<file path="config.mk">
export PLATFORM = asap7
export DESIGN_NAME = stopwatch_lap
export DESIGN_NICKNAME = d
export VERILOG_FILES = /design/src/rtl/stopwatch_pkg.sv /design/src/rtl/tick_gen.sv /design/src/rtl/stopwatch_lap.sv
export SDC_FILE = /design/constraint.sdc
export NUM_CORES = 1
export LEC_CHECK = 0
export ABC_AREA = 1
export BUFFER_PORTS_ARGS = -buffer_cell BUFx2_ASAP7_75t_R
export CAP_MARGIN = 20
export CORE_AREA = 2 2 21.1 21.3
export CORNER = BC
export DETAILED_ROUTE_END_ITERATION = 8
export DIE_AREA = 0 0 23.1 23.3
export GPL_ROUTABILITY_DRIVEN = 0
export SETUP_SLACK_MARGIN = 15.0
export SYNTH_ARGS = -nofsm -noshare
export SYNTH_HDL_FRONTEND = slang
export SYNTH_SLANG_ARGS = --single-unit
export TNS_END_PERCENT = 10
</file>
<file path="constraint.sdc">
# times in ps, capacitances in fF
create_clock -name clk -period 265 [get_ports clk]
set_input_delay 39.75 -clock clk [delete_from_list [all_inputs] [get_ports clk]]
set_output_delay 39.75 -clock clk [all_outputs]
set_load 5 [all_outputs]
</file>
<file path="src/rtl/stopwatch_pkg.sv">
// Shared types, ASCII constants and BCD helpers for the lap stopwatch.
package stopwatch_pkg;

    typedef enum logic [1:0] {
        ST_IDLE  = 2'd0,
        ST_RUN   = 2'd1,
        ST_PAUSE = 2'd2
    } sw_state_e;

    localparam logic [7:0] ASCII_SPACE = 8'h20;
    localparam logic [7:0] ASCII_COLON = 8'h3A;
    localparam logic [7:0] ASCII_DASH  = 8'h2D;
    localparam logic [7:0] ASCII_ZERO  = 8'h30;

    // mm:ss:cc held as six BCD nibbles, most significant first.
    typedef struct packed {
        logic [3:0] mm_t;
        logic [3:0] mm_u;
        logic [3:0] ss_t;
        logic [3:0] ss_u;
        logic [3:0] cc_t;
        logic [3:0] cc_u;
    } bcd_time_t;

    // Character at position 0..7 of the "mm:ss:cc" rendering of t.
    function automatic logic [7:0] bcd_time_to_char(input bcd_time_t t, input logic [2:0] pos);
        logic [7:0] c;
        case (pos)
            3'd0:    c = ASCII_ZERO + {4'h0, t.mm_t};
            3'd1:    c = ASCII_ZERO + {4'h0, t.mm_u};
            3'd2:    c = ASCII_COLON;
            3'd3:    c = ASCII_ZERO + {4'h0, t.ss_t};
            3'd4:    c = ASCII_ZERO + {4'h0, t.ss_u};
            3'd5:    c = ASCII_COLON;
            3'd6:    c = ASCII_ZERO + {4'h0, t.cc_t};
            default: c = ASCII_ZERO + {4'h0, t.cc_u};
        endcase
        return c;
    endfunction

    // One centisecond step with ripple carry; minutes wrap after max_t/max_u.
    function automatic bcd_time_t bcd_time_inc(input bcd_time_t t, input logic [3:0] max_t,
                                               input logic [3:0] max_u);
        bcd_time_t r;
        r = t;
        if (t.cc_u != 4'd9) begin
            r.cc_u = t.cc_u + 4'd1;
        end else begin
            r.cc_u = 4'd0;
            if (t.cc_t != 4'd9) begin
                r.cc_t = t.cc_t + 4'd1;
            end else begin
                r.cc_t = 4'd0;
                if (t.ss_u != 4'd9) begin
                    r.ss_u = t.ss_u + 4'd1;
                end else begin
                    r.ss_u = 4'd0;
                    if (t.ss_t != 4'd5) begin
                        r.ss_t = t.ss_t + 4'd1;
                    end else begin
                        r.ss_t = 4'd0;
                        if (t.mm_t == max_t && t.mm_u == max_u) begin
                            r.mm_t = 4'd0;
                            r.mm_u = 4'd0;
                        end else if (t.mm_u != 4'd9) begin
                            r.mm_u = t.mm_u + 4'd1;
                        end else begin
                            r.mm_u = 4'd0;
                            r.mm_t = t.mm_t + 4'd1;
                        end
                    end
                end
            end
        end
        return r;
    endfunction

endpackage

</file>
<file path="src/rtl/tick_gen.sv">
// Prescaler: counts clock cycles while enabled and pulses tick at terminal count.
module tick_gen #(
    parameter int CLK_HZ  = 50000000,
    parameter int TICK_HZ = 100
) (
    input  logic clk,
    input  logic rst,
    input  logic en_i,
    input  logic clr_i,
    output logic tick_o
);
    localparam int DIV = CLK_HZ / TICK_HZ;
    localparam int W   = (DIV > 1) ? $clog2(DIV) : 1;
    localparam logic [W-1:0] TERM = W'(DIV - 1);

    logic [W-1:0] cnt_q;
    logic [W-1:0] cnt_d;

    // Next count: clear wins, otherwise advance only while enabled (hold when not).
    always_comb begin
        cnt_d = cnt_q;
        if (clr_i) begin
            cnt_d = '0;
        end else if (en_i) begin
            cnt_d = (cnt_q == TERM) ? '0 : cnt_q + 1'b1;
        end
    end

    // Prescaler register.
    always_ff @(posedge clk) begin
        if (rst) cnt_q <= '0;
        else     cnt_q <= cnt_d;
    end

    assign tick_o = en_i && (cnt_q == TERM);

endmodule

</file>
<file path="src/rtl/stopwatch_lap.sv">
// Run/pause/clear stopwatch with circular lap buffer and LCD character renderer.
module stopwatch_lap
    import stopwatch_pkg::*;
#(
    parameter int CLK_HZ    = 50000000,
    parameter int TICK_HZ   = 100,
    parameter int LAP_DEPTH = 4,
    parameter int MIN_MAX   = 59,
    localparam int SEL_W    = (LAP_DEPTH > 1) ? $clog2(LAP_DEPTH) : 1,
    localparam int CNT_W    = $clog2(LAP_DEPTH + 1)
) (
    input  logic             clk,
    input  logic             rst,
    input  logic [1:0]       sw_in,
    input  logic [SEL_W-1:0] lap_sel,
    input  logic [4:0]       index,
    output logic [7:0]       out,
    output logic             running,
    output logic [CNT_W-1:0] lap_count
);
    localparam logic [3:0] MAX_T = 4'(MIN_MAX / 10);
    localparam logic [3:0] MAX_U = 4'(MIN_MAX % 10);

    // Handshake-free design: buttons are level inputs, events are one-cycle rising edges.
    sw_state_e        state_q, state_d;
    logic [1:0]       sw_q;
    logic             start_ev, lap_ev, do_lap, do_clear, tick;
    bcd_time_t        time_q, time_d, sel_time;
    bcd_time_t        laps_q [LAP_DEPTH];
    logic [SEL_W-1:0] wr_ptr_q, wr_ptr_d, rd_idx;
    logic [CNT_W-1:0] lap_count_q, lap_count_d;
    logic [31:0]      rd_sum;
    logic             lap_valid;
    logic [2:0]       pos1, pos2;
    logic [7:0]       char_d, out_q;

    // Button history; reset high so a button held through reset must be re-pressed.
    always_ff @(posedge clk) begin
        if (rst) sw_q <= 2'b11;
        else     sw_q <= sw_in;
    end

    assign start_ev = sw_in[0] & ~sw_q[0];
    assign lap_ev   = sw_in[1] & ~sw_q[1];

    // FSM next state; a start event masks a simultaneous lap event.
    always_comb begin
        state_d  = state_q;
        do_lap   = 1'b0;
        do_clear = 1'b0;
        case (state_q)
            ST_IDLE: begin
                if (start_ev) state_d = ST_RUN;
            end
            ST_RUN: begin
                if (start_ev)    state_d = ST_PAUSE;
                else if (lap_ev) do_lap = 1'b1;
            end
            ST_PAUSE: begin
                if (start_ev) begin
                    state_d = ST_RUN;
                end else if (lap_ev) begin
                    do_clear = 1'b1;
                    state_d  = ST_IDLE;
                end
            end
            default: state_d = ST_IDLE;
        endcase
    end

    // FSM state register.
    always_ff @(posedge clk) begin
        if (rst) state_q <= ST_IDLE;
        else     state_q <= state_d;
    end

    tick_gen #(
        .CLK_HZ (CLK_HZ),
        .TICK_HZ(TICK_HZ)
    ) u_tick (
        .clk   (clk),
        .rst   (rst),
        .en_i  (state_q == ST_RUN),
        .clr_i ((state_q == ST_IDLE) || do_clear),
        .tick_o(tick)
    );

    // Time, write pointer and lap count next values.
    always_comb begin
        time_d      = time_q;
        wr_ptr_d    = wr_ptr_q;
        lap_count_d = lap_count_q;
        if (do_clear) begin
            time_d      = '0;
            wr_ptr_d    = '0;
            lap_count_d = '0;
        end else begin
            if (tick) time_d = bcd_time_inc(time_q, MAX_T, MAX_U);
            if (do_lap) begin
                wr_ptr_d = (wr_ptr_q == SEL_W'(LAP_DEPTH - 1)) ? '0 : wr_ptr_q + 1'b1;
                if (lap_count_q != CNT_W'(LAP_DEPTH)) lap_count_d = lap_count_q + 1'b1;
            end
        end
    end

    // Time and lap bookkeeping registers.
    always_ff @(posedge clk) begin
        if (rst) begin
            time_q      <= '0;
            wr_ptr_q    <= '0;
            lap_count_q <= '0;
        end else begin
            time_q      <= time_d;
            wr_ptr_q    <= wr_ptr_d;
            lap_count_q <= lap_count_d;
        end
    end

    // Lap storage captures the pre-tick time; entries are only meaningful below lap_count.
    always_ff @(posedge clk) begin
        if (do_lap) laps_q[wr_ptr_q] <= time_q;
    end

    // Character for the requested LCD index; lap_sel 0 is the most recent capture.
    always_comb begin
        rd_sum    = 32'(wr_ptr_q) + 32'(2 * LAP_DEPTH - 1) - 32'(lap_sel);
        rd_idx    = SEL_W'(rd_sum % 32'(LAP_DEPTH));
        sel_time  = laps_q[rd_idx];
        lap_valid = 32'(lap_sel) < 32'(lap_count_q);
        pos1      = index[2:0] - 3'd6;
        pos2      = index[2:0] - 3'd5;
        char_d    = ASCII_SPACE;
        if (!index[4]) begin
            case (index[3:0])
                4'd0: char_d = 8'h4C;
                4'd1: char_d = 8'h41;
                4'd2: char_d = 8'h50;
                4'd4: char_d = ASCII_ZERO + 8'(lap_sel);
                4'd6, 4'd7, 4'd8, 4'd9, 4'd10, 4'd11, 4'd12, 4'd13: begin
                    if (lap_valid)                     char_d = bcd_time_to_char(sel_time, pos1);
                    else if (pos1 == 3'd2 || pos1 == 3'd5) char_d = ASCII_COLON;
                    else                               char_d = ASCII_DASH;
                end
                default: char_d = ASCII_SPACE;
            endcase
        end else begin
            case (index[3:0])
                4'd0: char_d = 8'h54;
                4'd1: char_d = 8'h49;
                4'd2: char_d = 8'h4D;
                4'd3: char_d = 8'h45;
                4'd5, 4'd6, 4'd7, 4'd8, 4'd9, 4'd10, 4'd11, 4'd12:
                    char_d = bcd_time_to_char(time_q, pos2);
                4'd14: char_d = (state_q == ST_RUN) ? 8'h52 : (state_q == ST_PAUSE) ? 8'h50 : 8'h49;
                4'd15: char_d = (state_q == ST_RUN) ? 8'h4E : (state_q == ST_PAUSE) ? 8'h53 : 8'h44;
                default: char_d = ASCII_SPACE;
            endcase
        end
    end

    // Registered character output, one cycle behind index.
    always_ff @(posedge clk) begin
        if (rst) out_q <= 8'h00;
        else     out_q <= char_d;
    end

    assign out       = out_q;
    assign running   = (state_q == ST_RUN);
    assign lap_count = lap_count_q;

endmodule

</file>
==> results.py, run 1 <==
metrics = {
    "outcome": {
        "status": "completed",
    },
    "logic_synthesis": {
        "synth_cells": 1009,
        "synth_nets": 1020,
        "synth-async-reset-ratio_pct": 0,
        "synth_warnings": 1,
        "synth.avg_cell_area_um2": 0.124,
        "synth_area_leaders": "DFFHQNx1, NAND2x1, NOR2x1",
        "ys_ff_latch": 155,
        "synth_top_area_cell": "DFFHQNx1",
        "synth_ff_type": "DFFHQNx1",
        "synth_top_area_share_pct": 36.0,
        "ys_seq_area_share_pct": 36.0,
        "synth_area_um2": 125,
        "ys_types": 42,
    },
    "timing": {
        "fin_worst_skew_ps": 5.05,
        "finalHoldViolCount": 0,
        "rsz0062_at_grt": "false",
        "hold_ws_ps": 3.46,
        "slew_headroom_pct": 65.3,
        "fin_crit_ps": 241,
        "tns_ps": 0,
        "fmaxAchievable_mhz": 4150,
        "finalSetupViolCount": 0,
        "slew_violations": 0,
        "fin_crit_sh_pct": 90.8,
        "worst_pin_slew_ps": 111,
    },
    "worst_setup_path": {
        "worstPathArrival_ps": 291,
        "cp_cell_sequence": "NOR2x2 > NAND2x1 > INVx1 > NAND2x1 > NOR3x1 > NAND3x1 > NOR2x2 > NAND3x2 > OAI21x1 > AOI21x1",
        "cp-end-kind": "register",
        "required_ps": 315,
        "crit_type": "register to register",
        "critical_path_buf_inv_count": 1,
        "cp_top_family": "simple AND/OR/NAND/NOR gates",
        "regToRegSetupSlack_ps": 24,
        "critPathMaxFanout": 7,
        "cpMaxStageDelayCell": "DFFHQNx2",
        "cp-start-kind": "register",
        "critPathMaxStageDelay_ps": 49,
    },
    "drt": {
        "wl_m4_um": 200,
        "vias_per_cell": 7.01,
        "drc": 0,
        "drtIter0Drc": 190,
        "routed_wl_um": 2720,
        "wire_per_inst_um": 2.28,
        "ant_nets": 0,
        "vias": 8358,
        "dr.pass1.iters": 4,
        "wirelength_m2_um": 1150,
        "dr_wl_m3_um": 1340,
    },
    "power": {
        "power.density_nw_per_um2": 15800,
        "ir_worst_vdd_uv": 4720,
        "sw_frac_of_total_pct": 25.1,
        "power.leakage_nw": 88.8,
        "pwr-share-comb_pct": 11.4,
        "p_int_mw": 1.63,
        "power_frac_seq_pct": 45.7,
        "p_switching_uw": 546,
        "clkPwrFrac_pct": 42.9,
    },
    "cells_and_area": {
        "synthToLayoutAreaGrowth_pct": 9.83,
        "post_route_cells_drive_above_1_share_pct": 25.1,
        "fin_util_pct": 38.4,
        "n_antenna_cell": 0,
        "fin_nets": 1050,
    },
    "floorplan": {
        "core_um2": 359,
        "die_y_um": 23.3,
        "io_pins": 23,
        "initial_core_util_pct": 34.9,
        "rows": 70,
        "die_area_um2": 538,
        "die-width_um": 23.1,
    },
    "hold_path": {
        "hold_class": "input pin to register",
    },
    "clock_tree": {
        "path_clk_slew_ps": 14,
        "cts_tree": "built",
        "numCtsBuffers": 17,
        "clock-sinks": 155,
        "clk_latency_ps": 64,
        "cts_root_buf": "BUFx4",
        "clockBufferDepth": 2,
        "h-tree-depth": 4,
    },
    "placed_design": {
        "dp_hpwl_um": 2050,
        "portBuffers": 21,
    },
    "run": {
        "maxCapViolCount": 0,
    },
    "global_route": {
        "grt_pass1_wl_um": 4170,
        "grt_overflow": 0,
        "grt_max_degree": 49,
        "grt_pass1_vias": 7592,
        "grt_usage_pct": 6.15,
    },
}
worst min-delay path, delay by kind of cell:
| family | cells | cell delay [ps] |
|---|---|---|
| buffers and inverters | 2 | 24 |
| AND/OR/NAND/NOR | 1 | 16 |
Yosys cell counts (3+ instances only):
cell type,instances
AND2x2,14
AND3x1,30
AND4x1,8
AO21x1,68
AO22x1,3
AOI211x1,5
AOI21x1,54
AOI22x1,10
BUFx2,46
BUFx3,7
DFFHQNx1,155
INVx1,119
INVx2,9
NAND2x1,139
NAND2x2,6
NAND3x1,17
NAND3x2,3
NOR2x1,110
NOR2x2,6
NOR3x1,3
OA211x2,8
OA21x2,85
OA22x2,3
OAI21x1,29
OAI22x1,16
OR2x2,5
OR4x1,15
XNOR2x2,3
XOR2x1,3
XOR2x2,12
layer usage:
layer	GRT usage, %	up-vias	part of all wire (%)
M6	0	0	0
M5	1.04	0	1.1
M1	-	3349	-
M4	1.76	25	7.3
M2	14.3	4642	42
M7	0	-	0
M3	12.5	342	49
state kept, by name (all words and copies together), names as in the netlist:
register	flops
wr_ptr_q	2
sw_q	2
u_tick.cnt_q	19
time_q	24
lap_count	3
out	7
laps_q	96
state_q	2
stage by stage:
stage	instances	worst slack [ps]	power, mW	instance area, um2
4_1_cts	1190	21.6	2.18	138
5_1_grt	1192	15.0	2.22	138
2_1_floorplan	1009	48.4	1.23	125
6_report	1192	24.3	2.17	138
3_5_place_dp	1152	24.7	1.27	131
3_3_place_gp	1152	26.7	1.27	131
cell usage in the layout (no fill, tap or decap), drive strengths merged, types with 5 or more instances in the layout:
master  count
OA211       8
AND4        8
OR4        15
DFFHQN    155
AND2       15
AOI21      54
AND3       31
NOR2      116
OA21       85
NOR3        5
INV       135
OR2         5
NAND3      20
OAI21      29
NAND2     145
OAI22      16
AOI211      5
AOI22      10
XOR2       15
BUF        91
AO21       68
final cells by class:
class                           count  area, um2
Clock buffer                       24       5.02
Clock inverter                      8       1.39
Fill cell                        1741        221
Inverter                          130       5.89
Multi-Input combinational cell    667       70.1
Sequential cell                   155       45.2
Tap cell                          140       4.08
Tie cell                            1     0.0437
Timing Repair Buffer               67       6.11
power by group through the flow:
stage / Combinational, mW / Sequential [mW] / Clock [mW]
finish: 0.247 / 0.993 / 0.931
global route: 0.258 / 0.995 / 0.966
CTS: 0.247 / 0.994 / 0.940
detailed placement: 0.244 / 1.02 / 0
global placement: 0.244 / 1.02 / 0
floorplan: 0.212 / 1.02 / 0
final timing paths:
check	startpoint	to	cells past startpoint
min	sw_in[1]	sw_q[1]	3
max	u_tick.cnt_q[17]	time_q[22]	10
max reg2reg	u_tick.cnt_q[17]	time_q[22]	10
min reg2reg	u_tick.cnt_q[1]	u_tick.cnt_q[1]	1
logic make-up (layout without fill, tap and decap cells):
group	after synthesis	after routing	share of synthesized area [%]
AO/OA/AOI/OAI	286	286	25.2
flip-flops	155	155	36.0
XOR/XNOR	18	18	2.34
buffers and inverters	186	229	8.17
other	1	1	0.0349
AND/OR/NAND/NOR	363	363	28.2
repair_timing:
action	4_1_cts	5_1_grt
pin swaps	1	3
resized for setup	1	4
setup endpoints to repair	1	7
cloned	0	0
setup buffers	1	1
hold buffers	5	1
hold endpoints to repair	5	1
No activity file was read; power rests on OpenSTA's default activity.
==> run 2: changes to the inputs <==
CELL_PAD_IN_SITES_DETAIL_PLACEMENT = 1   (was not set)
CELL_PAD_IN_SITES_GLOBAL_PLACEMENT = 1   (was not set)
PLACE_DENSITY = 0.62   (was not set)
==> results.py, run 2 (synthesized netlist as in run 1, its figures left out) <==
metrics = {
    "floorplan": {
        "rows": 70,
        "core_um2": 359,
        "initial_core_util_pct": 34.9,
        "die-width_um": 23.1,
        "die_y_um": 23.3,
        "io_pins": 23,
        "die_area_um2": 538,
    },
    "worst_setup_path": {
        "startpoint": "state_q[0]",
        "critPathMaxFanout": 16,
        "worstPathArrival_ps": 197,
        "ff2ff_path_depth": 10,
        "crit_path_end": "running",
        "cp-end-kind": "output pin",
        "cp_top_family": "buffers and inverters",
        "required_ps": 225,
        "cpMaxStageDelayCell": "DFFHQNx1",
        "critPathMaxStageDelay_ps": 46,
        "cp-start-kind": "register",
        "regToRegSetupSlack_ps": 31,
        "crit_top_cell": "INVx2",
        "crit_type": "register to output pin",
        "cp.depth": 5,
        "cp_cell_sequence": "INVx2 > NAND2x2 > INVx2 > BUFx4f > BUFx2",
        "critical_path_buf_inv_count": 4,
        "r2r-end": "time_q[19]",
        "r2r-start": "u_tick.cnt_q[17]",
    },
    "clock_tree": {
        "cts_root_buf": "BUFx4",
        "clockBufferDepth": 2,
        "clock-sinks": 155,
        "path_clk_slew_ps": 13,
        "cts_tree": "built",
        "clk_latency_ps": 67,
        "h-tree-depth": 4,
        "numCtsBuffers": 17,
    },
    "timing": {
        "rsz0062_at_grt": "false",
        "worst_pin_slew_ps": 102,
        "finalSetupViolCount": 0,
        "fin_crit_ps": 236,
        "finalWorstSetupSlack_ps": 28.8,
        "slew_headroom_pct": 68.1,
        "fin_worst_skew_ps": 5.71,
        "slew_violations": 0,
        "fin_crit_sh_pct": 89.1,
        "finalHoldViolCount": 0,
        "fmaxAchievable_mhz": 4230,
        "tns_ps": 0,
    },
    "drt": {
        "vias_per_cell": 6.96,
        "ant_nets": 0,
        "drtIter0Drc": 169,
        "vias": 8302,
        "routed_wl_um": 2830,
        "wire_per_inst_um": 2.37,
        "dr_wl_m3_um": 1430,
        "wirelength_m2_um": 1240,
        "drc": 0,
        "dr.pass1.iters": 4,
        "wl_m4_um": 105,
        "dr.max_layer_used": "M5",
    },
    "placed_design": {
        "dp_hpwl_um": 2140,
        "dp_slack_ps": 29.1,
        "portBuffers": 21,
        "dp_cells": 1151,
    },
    "cells_and_area": {
        "final_cells": 1192,
        "largest_reg_flops": 96,
        "n_antenna_cell": 0,
        "top_register": "laps_q",
        "reg_top3": "laps_q (96), time_q (24), u_tick.cnt_q (19)",
        "fin_nets": 1050,
        "post_route_cells_drive_above_1_share_pct": 24.9,
        "synthToLayoutAreaGrowth_pct": 9.26,
        "layout_common_cells": "DFFHQNx1, NAND2x1, INVx1",
        "layout_commonest_cell": "DFFHQNx1",
    },
    "power": {
        "power.leakage_nw": 88.4,
        "p_switching_uw": 533,
        "power_frac_seq_pct": 45.2,
        "clkPwrFrac_pct": 43.7,
        "p_int_mw": 1.67,
        "power.density_nw_per_um2": 16100,
        "pwr-share-comb_pct": 11.1,
        "ir_worst_vdd_uv": 6080,
        "power_mw": 2.20,
        "sw_frac_of_total_pct": 24.2,
    },
    "global_route": {
        "grt_max_degree": 49,
        "grt_usage_pct": 6.46,
        "grt_pass1_vias": 7788,
        "grt_overflow": 0,
        "grt_pass1_wl_um": 4320,
    },
    "hold_path": {
        "hold_class": "input pin to register",
    },
    "run": {
        "maxCapViolCount": 0,
    },
    "outcome": {
        "status": "completed",
    },
}
[run 2: cell types whose count changed in the layout (fill, tap and decap cells not counted), moves of 2 or more]
cell | before | now
BUFx2 | 28 | 32
BUFx6f | 11 | 7
CKINVDCx5p33 | 3 | 0
DFFHQNx1 | 152 | 155
DFFHQNx2 | 3 | 0
INVx2 | 8 | 10
INVx5 | 2 | 0
[run 2: worst min-delay path, stage by stage]
cell and delay (ps):
BUFx2 16, OA21x2 18, AOI21x1 7
[run 2: per-stage QoR]
stage | util (%) | hold WS [ps] | instance area (um2)
2_1_floorplan | - | 42.3 | 125
3_3_place_gp | 36.3 | 43.6 | 130
3_5_place_dp | 36.3 | 43.7 | 130
4_1_cts | 38.2 | 2.03 | 137
5_1_grt | 38.2 | 1.97 | 137
6_report | 38.2 | 5.61 | 137
[run 2: how the worst min path moves through the flow]
stage / startpoint / end / cells after the start
floorplan: u_tick.cnt_q[1] / u_tick.cnt_q[1] / 1
global placement: u_tick.cnt_q[1] / u_tick.cnt_q[1] / 1
detailed placement: u_tick.cnt_q[1] / u_tick.cnt_q[1] / 1
CTS: index[3] / out[0] / 3
global route: index[3] / out[0] / 3
finish: index[3] / out[0] / 3
[run 2: layer usage]
layer	GRT usage, %	vias up
M3	13.5	205
M6	0	0
M5	1.25	0
M4	1.47	47
M1	-	3351
M7	0	-
M2	14.9	4699
[run 2: final cells by class]
cell class / count / area (um2)
flip-flops and latches: 155 / 45.2
multi-input cells: 667 / 70.1
clock inverters: 6 / 0.481
inverters: 130 / 5.89
clock buffers: 26 / 5.48
repair buffers: 67 / 5.88
tie cells: 1 / 0.0437
fillers: 2149 / 222
well taps: 140 / 4.08
[run 2: timing repair]
| item | 4_1_cts | 5_1_grt |
|---|---|---|
| cloned | 0 | 0 |
| endpoints found under the setup margin | 1 | 1 |
| pin swaps | 1 | 0 |
| hold buffers | 8 | 0 |
| gates resized for setup | 1 | 1 |
| setup buffers | 1 | 0 |
| hold endpoints to repair | 7 | 0 |
[run 2: power by group through the flow]
stage	clock, mW	sequential, mW	combinational (mW)
2_1_floorplan	0	1.02	0.212
3_3_place_gp	0	1.02	0.240
3_5_place_dp	0	1.02	0.241
4_1_cts	0.977	0.996	0.245
5_1_grt	1.00	0.997	0.255
6_report	0.963	0.995	0.244
==> run 3: changes to the inputs <==
--- a/config.mk
+++ b/config.mk
@@ -18,4 +18,5 @@
 export PLACE_DENSITY = 0.62
 export SETUP_SLACK_MARGIN = 15.0
+export SKIP_CTS_REPAIR_TIMING = 1
 export SYNTH_ARGS = -nofsm -noshare
 export SYNTH_HDL_FRONTEND = slang
==> constraint.sdc (replaced) <==
# times in ps, capacitances in fF
create_clock -name clk -period 265 [get_ports clk]
set_input_delay 39.75 -clock clk [delete_from_list [all_inputs] [get_ports clk]]
set_output_delay 39.75 -clock clk [all_outputs]
set_load 2 [all_outputs]
==> results.py, run 3 (synthesized netlist as in run 1, its figures left out) <==
metrics = {
    "hold_path": {
        "min-delay-start": "index[3]",
        "holdPathStages": 3,
        "hold_class": "input pin to register",
        "min_to": "out[0]",
    },
    "worst_setup_path": {
        "cp-start-kind": "register",
        "regToRegSetupSlack_ps": 30,
        "r2r-start": "u_tick.cnt_q[17]",
        "crit_type": "register to output pin",
        "cp-end-kind": "output pin",
        "worstPathArrival_ps": 196,
        "required_ps": 225,
        "critPathMaxFanout": 16,
        "ff2ff_path_depth": 10,
        "startpoint": "state_q[0]",
        "r2r-end": "time_q[20]",
    },
    "clock_tree": {
        "cts_tree": "built",
        "path_clk_slew_ps": 13,
        "h-tree-depth": 4,
        "clk_latency_ps": 66,
        "numCtsBuffers": 17,
        "cts_root_buf": "BUFx4",
        "clock-sinks": 155,
        "clockBufferDepth": 2,
    },
    "cells_and_area": {
        "n_antenna_cell": 0,
        "largest_reg_flops": 96,
        "synthToLayoutAreaGrowth_pct": 9.27,
        "top_register": "laps_q",
        "final_cells": 1192,
        "layout_commonest_cell": "DFFHQNx1",
        "fin_nets": 1050,
        "layout_common_cells": "DFFHQNx1, NAND2x1, INVx1",
        "post_route_cells_drive_above_1_share_pct": 24.9,
        "reg_top3": "laps_q (96), time_q (24), u_tick.cnt_q (19)",
    },
    "floorplan": {
        "core_um2": 359,
        "io_pins": 23,
        "die_y_um": 23.3,
        "rows": 70,
        "die_area_um2": 538,
        "initial_core_util_pct": 34.9,
        "die-width_um": 23.1,
    },
    "power": {
        "power.leakage_nw": 88.4,
        "sw_frac_of_total_pct": 24.1,
        "clkPwrFrac_pct": 43.8,
        "power.density_nw_per_um2": 16000,
        "p_switching_uw": 528,
        "p_int_mw": 1.67,
        "pwr-share-comb_pct": 10.9,
        "power_frac_seq_pct": 45.3,
        "ir_worst_vdd_uv": 6070,
    },
    "timing": {
        "fin_worst_skew_ps": 5.62,
        "finalHoldViolCount": 0,
        "fmaxAchievable_mhz": 4250,
        "rsz0062_at_grt": "false",
        "slew_violations": 0,
        "slew_headroom_pct": 69.4,
        "worst_pin_slew_ps": 98.0,
        "fin_crit_ps": 235,
        "finalSetupViolCount": 0,
        "finalWorstSetupSlack_ps": 29.6,
        "fin_crit_sh_pct": 88.8,
    },
    "placed_design": {
        "dp_cells": 1151,
        "dp_hpwl_um": 2140,
        "dp_slack_ps": 29.1,
        "portBuffers": 21,
    },
    "global_route": {
        "grt_max_degree": 49,
        "grt_overflow": 0,
        "grt_pass1_wl_um": 4310,
        "grt_usage_pct": 6.44,
        "grt_pass1_vias": 7754,
    },
    "drt": {
        "wire_per_inst_um": 2.37,
        "drc": 0,
        "vias_per_cell": 6.97,
        "routed_wl_um": 2820,
        "drtIter0Drc": 151,
        "ant_nets": 0,
        "vias": 8306,
        "dr.pass1.iters": 4,
    },
    "outcome": {
        "status": "completed",
    },
    "run": {
        "maxCapViolCount": 0,
    },
}
[run 3: cell count changes in the layout (fill, tap and decap cells not counted)]
cell,before,now
BUFx2,32,31
BUFx3,30,31
[run 3: power by group through the flow]
stage	clock network [mW]	registers [mW]	logic, mW
2_1_floorplan	0	1.02	0.208
3_3_place_gp	0	1.02	0.236
3_5_place_dp	0	1.02	0.237
4_1_cts	0.977	0.996	0.237
5_1_grt	1.00	0.997	0.251
6_report	0.961	0.995	0.239
[run 3: layout make-up]
class | instances | area (um2)
inverter | 130 | 5.89
clock buffer | 26 | 5.48
multi-input combinational | 667 | 70.1
clock inverter | 6 | 0.481
tie | 1 | 0.0437
sequential | 155 | 45.2
tap | 140 | 4.08
fill | 2155 | 222
timing repair buffer | 67 | 5.89
[run 3: critical path: stages (launching register included)]
cell	delay [ps]
DFFHQNx1	46
INVx2	13
NAND2x2	15
INVx2	12
BUFx4f	23
BUFx2	20
[run 3: how the worst max path moves through the flow]
stage,slack (ps),end,depth (start not counted)
after floorplan,48,time_q[16],9
after global placement,29,laps_q[2][7],8
after detailed placement,29,laps_q[2][7],8
after CTS,-8,running,5
after global routing,15,time_q[17],10
final,30,running,5
[run 3: per-layer routing]
metal	routed length [um]	GRT usage [%]	part of all wire [%]	up-vias
M1	-	-	-	3351
M2	1240	14.9	44	4689
M3	1420	13.4	50	218
M4	114	1.47	4.0	48
M5	54	1.25	1.9	0
M6	0	0	0	0
M7	0	0	0	-
[run 3: per-stage QoR]
| stage | area [um2] | total power [mW] | setup TNS, ps | util (%) | hold slack [ps] |
|---|---|---|---|---|---|
| after floorplan | 125 | 1.23 | 0 | - | 42.3 |
| after global placement | 130 | 1.26 | 0 | 36.3 | 43.6 |
| after detailed placement | 130 | 1.26 | 0 | 36.3 | 43.7 |
| after CTS | 136 | 2.21 | -8.00 | 38.0 | -14.3 |
| after global routing | 137 | 2.25 | 0 | 38.2 | 1.84 |
| final | 137 | 2.20 | 0 | 38.2 | 5.27 |
